[config.mk]
export PLATFORM = asap7
export DESIGN_NAME = magic_nor_sequencer
export DESIGN_NICKNAME = d
export VERILOG_FILES = /design/src/rtl/magic_nor_sequencer.sv
export SDC_FILE = /design/constraint.sdc
export NUM_CORES = 2
export LEC_CHECK = 0
export BUFFER_PORTS_ARGS = -buffer_cell BUFx2_ASAP7_75t_R
export CAP_MARGIN = 20
export CORE_UTILIZATION = 55
export CORNER = TC
export DETAILED_ROUTE_END_ITERATION = 8
export PLACE_DENSITY = 0.85
export SLEW_MARGIN = 10
export SYNTH_ARGS = -nofsm -noshare
export SYNTH_HDL_FRONTEND = slang
export SYNTH_SLANG_ARGS = --single-unit
[constraint.sdc]
# times in ps, capacitances in fF
create_clock -name clk -period 1910 [get_ports clk]
set_clock_uncertainty 10 [all_clocks]
set_input_delay 573 -clock clk [delete_from_list [all_inputs] [get_ports clk]]
set_output_delay 573 -clock clk [all_outputs]
set_load 1 [all_outputs]
[src/rtl/magic_nor_sequencer.sv]
// MAGIC NOR-only netlist evaluator: one INIT/NOR micro-op per cycle over a modelled crossbar row.
// Optional armed-cell tracking with a sticky init_err flag is built when MAGIC_INIT_CHECK_EN is defined.
module magic_nor_sequencer #(
  parameter int NUM_CELLS  = 64,
  parameter int NUM_IN     = 10,
  parameter int NUM_OUT    = 1,
  parameter int FANIN      = 3,
  parameter int PROG_DEPTH = 64,
  parameter int AW         = $clog2(NUM_CELLS),
  parameter int PW         = $clog2(PROG_DEPTH),
  parameter int IW         = 2 + AW*(1+FANIN) + FANIN
) (
  input  logic               clk,
  input  logic               rst_n,
  input  logic               prog_we,
  input  logic [PW-1:0]      prog_addr,
  input  logic [IW-1:0]      prog_data,
  input  logic               start,
  input  logic [NUM_IN-1:0]  in_data,
  output logic               busy,
  output logic               done,
  output logic [NUM_OUT-1:0] out_data,
  output logic [PW:0]        step_count,
  output logic               init_err
);

  typedef enum logic [1:0] {S_IDLE, S_LOAD, S_EXEC, S_DONE} state_e;

  localparam logic [1:0] OP_INIT = 2'b01;
  localparam logic [1:0] OP_NOR  = 2'b10;
  localparam logic [1:0] OP_HALT = 2'b11;

  logic [IW-1:0]        prog_mem [PROG_DEPTH];
  state_e               state_q, state_d;
  logic [PW-1:0]        pc_q, pc_d;
  logic [PW:0]          step_q, step_d;
  logic [NUM_CELLS-1:0] cell_q, cell_d;
  logic [NUM_OUT-1:0]   out_q, out_d;

  logic [IW-1:0]              ins;
  logic [1:0]                 op;
  logic [AW-1:0]              dst;
  logic [FANIN-1:0][AW-1:0]   src;
  logic [FANIN-1:0]           mask;
  logic [FANIN-1:0]           src_bit;
  logic                       dst_ok;
  logic                       nor_any;

  assign ins  = prog_mem[pc_q];
  assign op   = ins[IW-1 -: 2];
  assign dst  = ins[IW-3 -: AW];
  assign src  = ins[FANIN + AW*FANIN - 1 : FANIN];
  assign mask = ins[FANIN-1:0];

  // Out-of-range indices only exist when the row is not a power of two.
  generate
    if ((1 << AW) == NUM_CELLS) begin : g_pow2
      assign dst_ok = 1'b1;
      for (genvar k = 0; k < FANIN; k++) begin : g_rd
        assign src_bit[k] = cell_q[src[k]];
      end
    end else begin : g_npow2
      assign dst_ok = (int'(dst) < NUM_CELLS);
      for (genvar k = 0; k < FANIN; k++) begin : g_rd
        assign src_bit[k] = (int'(src[k]) < NUM_CELLS) ? cell_q[src[k]] : 1'b0;
      end
    end
  endgenerate

  assign nor_any = |(src_bit & mask);

  always_comb begin
    state_d = state_q;
    pc_d    = pc_q;
    step_d  = step_q;
    cell_d  = cell_q;
    out_d   = out_q;
    case (state_q)
      S_IDLE: if (start) state_d = S_LOAD;
      S_LOAD: begin
        cell_d[NUM_IN-1:0] = in_data;
        pc_d    = '0;
        step_d  = '0;
        state_d = S_EXEC;
      end
      S_EXEC: begin
        step_d = step_q + 1'b1;
        // MAGIC NOR can only discharge the pre-initialised destination.
        if (dst_ok) begin
          if (op == OP_INIT)     cell_d[dst] = 1'b1;
          else if (op == OP_NOR) cell_d[dst] = cell_q[dst] & ~nor_any;
        end
        if (op == OP_HALT || pc_q == PW'(PROG_DEPTH-1)) begin
          state_d = S_DONE;
          out_d   = cell_d[NUM_CELLS-1 -: NUM_OUT];
        end else begin
          pc_d = pc_q + 1'b1;
        end
      end
      S_DONE: state_d = S_IDLE;
      default: state_d = S_IDLE;
    endcase
  end

  always_ff @(posedge clk or negedge rst_n) begin
    if (!rst_n) begin
      state_q <= S_IDLE;
      pc_q    <= '0;
      step_q  <= '0;
      cell_q  <= '0;
      out_q   <= '0;
    end else begin
      state_q <= state_d;
      pc_q    <= pc_d;
      step_q  <= step_d;
      cell_q  <= cell_d;
      out_q   <= out_d;
    end
  end

  always_ff @(posedge clk) begin
    if (prog_we && !busy) prog_mem[prog_addr] <= prog_data;
  end

  assign busy       = (state_q == S_LOAD) || (state_q == S_EXEC);
  assign done       = (state_q == S_DONE);
  assign out_data   = out_q;
  assign step_count = step_q;

`ifdef MAGIC_INIT_CHECK_EN
  logic [NUM_CELLS-1:0] arm_q, arm_d;
  logic                 err_q, err_d;

  always_comb begin
    arm_d = arm_q;
    err_d = err_q;
    if (state_q == S_LOAD) begin
      arm_d[NUM_IN-1:0] = '1;
      err_d = 1'b0;
    end else if (state_q == S_EXEC && dst_ok) begin
      if (op == OP_INIT) begin
        arm_d[dst] = 1'b1;
      end else if (op == OP_NOR) begin
        arm_d[dst] = 1'b0;
        if (!arm_q[dst]) err_d = 1'b1;
      end
    end
  end

  always_ff @(posedge clk or negedge rst_n) begin
    if (!rst_n) begin
      arm_q <= '0;
      err_q <= 1'b0;
    end else begin
      arm_q <= arm_d;
      err_q <= err_d;
    end
  end

  assign init_err = err_q;
`else
  assign init_err = 1'b0;
`endif

endmodule

* Yosys cells after proc, flatten, opt, wreduce, memory -nomap -nowiden *
Memory sizes are Yosys's and may differ from the RTL's.
Index checks and enable logic that the tools add are counted.

word-level totals
  bits in latches = 0
  flip-flop bits (word level) = 80
  memories = 1
  memory bits (read-only) = 0
  memory bits (writable) = 1856

memory list
  memory    depth  bits a word  read ports  clocked after memory_dff  wr ports  RTL line  RTL
  prog_mem  64     29           1           0                         1         33        logic [IW-1:0] prog_mem [PROG_DEPTH];

cells by class
  mux-type cells = 22
  divide/modulo/power cells = 0
  reduce and logical (&&, ||, !) cells = 14
  $lt $le $gt $ge = 5
  $mul = 0
  equality and inequality tests = 11
  bitwise operators = 4
  add/subtract/negate cells = 2
  shift-type cells = 0

operator list
  cell                                                                number
  two-way mux 64 bit                                                  2
  bitwise mux 64 bit                                                  1
  OR 64 bit                                                           1
  less-than comparator 6 x 7 -> 1 bit (second input constant)         4
  binary-select mux 1 bit (select 6 bit)                              4
  one-hot mux 10 bit (2 select lines)                                 1
  one-hot mux 7 bit (2 select lines)                                  1
  one-hot mux 6 bit (2 select lines)                                  1
  AND reduction 2 bit                                                 5
  == test 2 bit (second input constant)                               4
  one-hot mux 2 bit (4 select lines)                                  1
  adder 7 x 1 -> 7 bit (second input constant)                        1
  two-way mux 1 bit                                                   7
  adder 6 x 1 -> 6 bit (second input constant)                        1
  demux 1 bit (select 6 bit)                                          1
  == test 6 bit (second input constant)                               1
  greater-or-equal comparator 6 x 1 -> 1 bit (second input constant)  1
  two-way mux 6 bit                                                   1
  != test 2 bit (second input constant)                               3
  == test 2 x 1 -> 1 bit (second input constant)                      2
  two-way mux 2 bit                                                   2
  nonzero test 2 bit                                                  2
  bitwise AND 3 bit                                                   1
  != test 3 bit (second input constant)                               1
  7 further kinds                                                     9

* Longest topological paths before layout *
An unclocked memory read counts as a cell.

  word-level depth = 11
  mapped depth = 21

* Worst setup path after synthesis *
OpenSTA, ideal clock, no wires.

  path type = input-to-reg
  from = input prog_addr[0]
  to = memory prog_mem[58][10] (netlist name)
  cell stages on the path = 8
  required time = 1880.0 ps
  setup time = 20.0 ps
  path buffers = 3
  slack = 1056.2 ps
  data arrival time = 823.8 ps
  cell sequence = INVx1 > AND4x1 > BUFx2 > AND3x1 > AND4x1 > BUFx2 > BUFx2 > AO21x1

RTL lines
  what                RTL line  RTL
  start: declaration  16        input logic [PW-1:0] prog_addr,
  end: declaration    33

No word-level cell before the write port.

* Final worst setup path *
  from = register pc_q[0]
  to = register cell_q[22]

on the way
  word-level cells in the longest chain between the ends = 10

ends and longest elaborated chain
  what                                     RTL line  RTL
  start: declaration                       35        logic [PW-1:0] pc_q, pc_d;
  start signal: assignment                 114       pc_q <= pc_d;
  memory read (64 x 29 bit) (*)            --
  binary-select mux 1 bit (select 6 bit)   60        assign src_bit[k] = cell_q[src[k]];
  two-way mux 1 bit (implied by the code)  60
  bitwise AND 3 bit                        70        assign nor_any = |(src_bit & mask);
  OR reduction 3 bit                       70
  inverter 1 bit                           91        else if (op == OP_NOR) cell_d[dst] = cell_q[dst] & ~nor_any;
  bitwise AND 1 bit                        91
  bitwise mux 64 bit                       91
  two-way mux 64 bit                       91
  two-way mux 64 bit                       90        if (op == OP_INIT) cell_d[dst] = 1'b1;
  end signal: assignment                   116       cell_q <= cell_d;
  end: declaration                         37        logic [NUM_CELLS-1:0] cell_q, cell_d;

Mark *: on every way between the ends. The rest lies on a longest branch, timed or not. The select of a mux whose other input is x is not followed.
A chain may end at the register's enable or synchronous reset.

==> results.cfg <==
[die]
initial_core_util = 0.554
core.rowCount = 184
dieArea_mm2 = 0.00270
num_io_pins = 60
core-area_mm2 = 0.00248
die-height_um = 52.0
die-width_um = 52.0

[hold_path]
worst_hold_path.num_cells = 2
hold_path.class = reg -> reg

[yosys]
synth_xor_area_frac = 0.000117
synth_ff_type = DFFHQNx1
synth_fa_ha_area_frac = 0
yosysWarnings = 1
seq_area_frac_synth = 0.416
synth-seq-cells = 1936
synth.avg_cell_area_um2 = 0.124
synth_area_mm2 = 0.00137
async_flop_share = 0.0413
synth_comb_area_leader = compound AO/OA/AOI/OAI gates
synth_cell_type_count = 46
synth_compound_area_frac = 0.255
synth_area_leaders = DFFHQNx1, AO21x1, NOR2x1
synth_top_area_frac = 0.394
synth_top_area_cell = DFFHQNx1
synthSimpleGateAreaFrac = 0.247
syn-instance-count = 11100

[timing]
final.period_utilization = 0.602
maxSlewHeadroom = -0.290
hold_viol_final = 0
tightest_slew_ps = 413
period_minus_slack_ps = 1150
rsz0062_at_grt = no
finalSetupViolations = 0
fin_setup_tns_ps = 0
final_max_slew_viol_count = 69
max_freq_mhz = 870
hold_slack_ps = 60.7

[placed_design]
dp_hpwl_um = 19600
place.gp.congestion = 0.648
dpl_cell_area_mm2 = 0.00133
port_buffers = 58

[cts]
h-tree-depth = 3
cts_buffer_depth = 3
cts.sinks = 1936
clockRootBuffer = BUFx16f
postCtsSetupRepairBufs = 0
cts_inserted_buffers = 97
cts_hold_buf = 0
cts_tree = built
ctsResizeCount = 0
clk_latency_ps = 113
clk_pin_slew_ps = 19

[worst_setup_path]
end_kind = register
critPathLaunchType = register
crit_required_ps = 1981
setup.worst_path.start = pc_q[0]
worstSetupPathType = reg -> reg
cp_max_fo = 112
cp-endpoint = cell_q[22]
crit-reg2reg-capture = cell_q[22]
r2r_slack_ps = 760
reg2reg_depth = 17
arrival_ps = 1221
r2r_start = pc_q[0]

[final_layout]
final_cell_mix = AO21x1, NOR2x1, DFFHQNx1
final_common_cell = AO21x1
area_delta_synth_final_pct = 1.30
layout-drive-gt1-share = 0.174
nNetsFinal = 10500
finish.instance_area_mm2 = 0.00139
antenna_cells = 0
seq_area_um2 = 572
n_fill_cell = 11100
multi_input_area_um2 = 690

[outcome]
status = finished with violations
violations = slew limit

[global_route]
overflow = 0
grt_start_max_net_pins = 143
grt_pass1_wl_um = 48800
grt_pass1_vias = 85400
track_usage = 0.142

[drt]
ant_nets = 0
wl_per_cell_um = 3.03
drt_iter0_drc = 2731
num_vias = 97300
drt-pass1-iter-count = 6
drc_errors = 0
via_per_inst = 8.87
routed_wl_um = 33300

[power]
peakVddDrop_uv = 1610
p_total_w = 0.00557
p_per_area_mw_per_mm2 = 4000
p_leak_nw = 1210

[run]
maxCapViolations = 0
[routing by layer]
| layer | vias up | GRT usage | routed length (µm) |
|---|---|---|---|
| M2 | 52600 | 0.325 | 10400 |
| M7 | - | 0 | 1 |
| M4 | 739 | 0.0363 | 5470 |
| M3 | 8365 | 0.298 | 16400 |
| M5 | 33 | 0.0287 | 990 |
| M6 | 2 | 0 | 32 |
| M1 | 35600 | - | - |
[stage by stage]
| step | std cells | worst slack, ps | util |
|---|---|---|---|
| final | 11000 | 760 | 0.561 |
| after CTS | 11000 | 820 | 0.560 |
| after global routing | 11000 | 766 | 0.561 |
| after detailed placement | 10800 | 825 | 0.537 |
| after floorplan | 11200 | 1056 | - |
| after global placement | 10800 | 848 | 0.537 |
[where the power goes]
group	switching, W	internal, W
Clock	0.000435	0.000614
Combinational	0.00105	0.00119
Sequential	0.000331	0.00195
Total	0.00181	0.00376
[worst max-delay path, cell delays in order, from the launching register on]
cell	delay (ps)
DFFASRHQNx1	57
BUFx3	86
BUFx6f	70
BUFx3	107
NAND2x1	18
OA211x2	42
OA33x2	42
AND3x1	28
NOR2x1	106
NAND2x1	117
OA21x2	54
AO32x1	32
OA21x2	24
OR4x1	40
AOI221x1	32
AO21x1	27
BUFx3	44
OA21x2	42
[cell families after synthesis]
family	count (synthesis)
flip-flops	1936
AO/OA/AOI/OAI	3477
buffers and inverters	1825
XOR/XNOR	1
other	2
AND/OR/NAND/NOR	3843
[Yosys cell counts (4+ instances only)]
cell         instances
OA31x2              15
AOI22x1             24
AND3x1             252
AO31x2              31
AO33x2              24
OR4x1               40
NAND3x1              6
NOR2x1            1886
OR3x1              406
BUFx2              977
AO221x1              6
AOI21x1             16
AO211x2             10
BUFx3               61
OAI21x1            130
AO22x1              25
BUFx6f               6
NOR3x1              20
OA21x2             172
OA211x2            746
OAI22x1              4
DFFASRHQNx1         80
BUFx4f               5
AOI211x1            25
INVx1              771
AND4x1              39
DFFHQNx1          1856
AO21x1            2184
OA33x2              32
OR2x2               33
AO32x1              24
AND2x2             349
NAND2x1            804
[flip-flops by register name (all words and copies together) (netlist names)]
| register | count |
|---|---|
| prog_mem | 1856 |
| cell_q | 64 |
| pc_q | 6 |
| step_count | 7 |
| state_q | 2 |
| out_data | 1 |
[how the worst min path moves through the flow]
stage / from / endpoint / slack [ps]
after global placement: prog_mem[22][15] / prog_mem[22][15] / 60
final: prog_mem[48][14] / prog_mem[48][14] / 61
after detailed placement: prog_mem[42][10] / prog_mem[42][10] / 60
after CTS: prog_mem[48][14] / prog_mem[48][14] / 61
after floorplan: prog_mem[18][27] / prog_mem[18][27] / 58
after global routing: prog_mem[50][8] / prog_mem[50][8] / 62
[area by class of cell]
class	count	share of cell area
Clock inverter	30	0.00345
Sequential cell	1936	0.411
Clock buffer	152	0.0373
Timing Repair Buffer	220	0.0161
Inverter	773	0.0245
Multi-Input combinational cell	7321	0.496
Tie cell	81	0.00254
Tap cell	461	0.00966
Power figures use the tool's default switching activity.
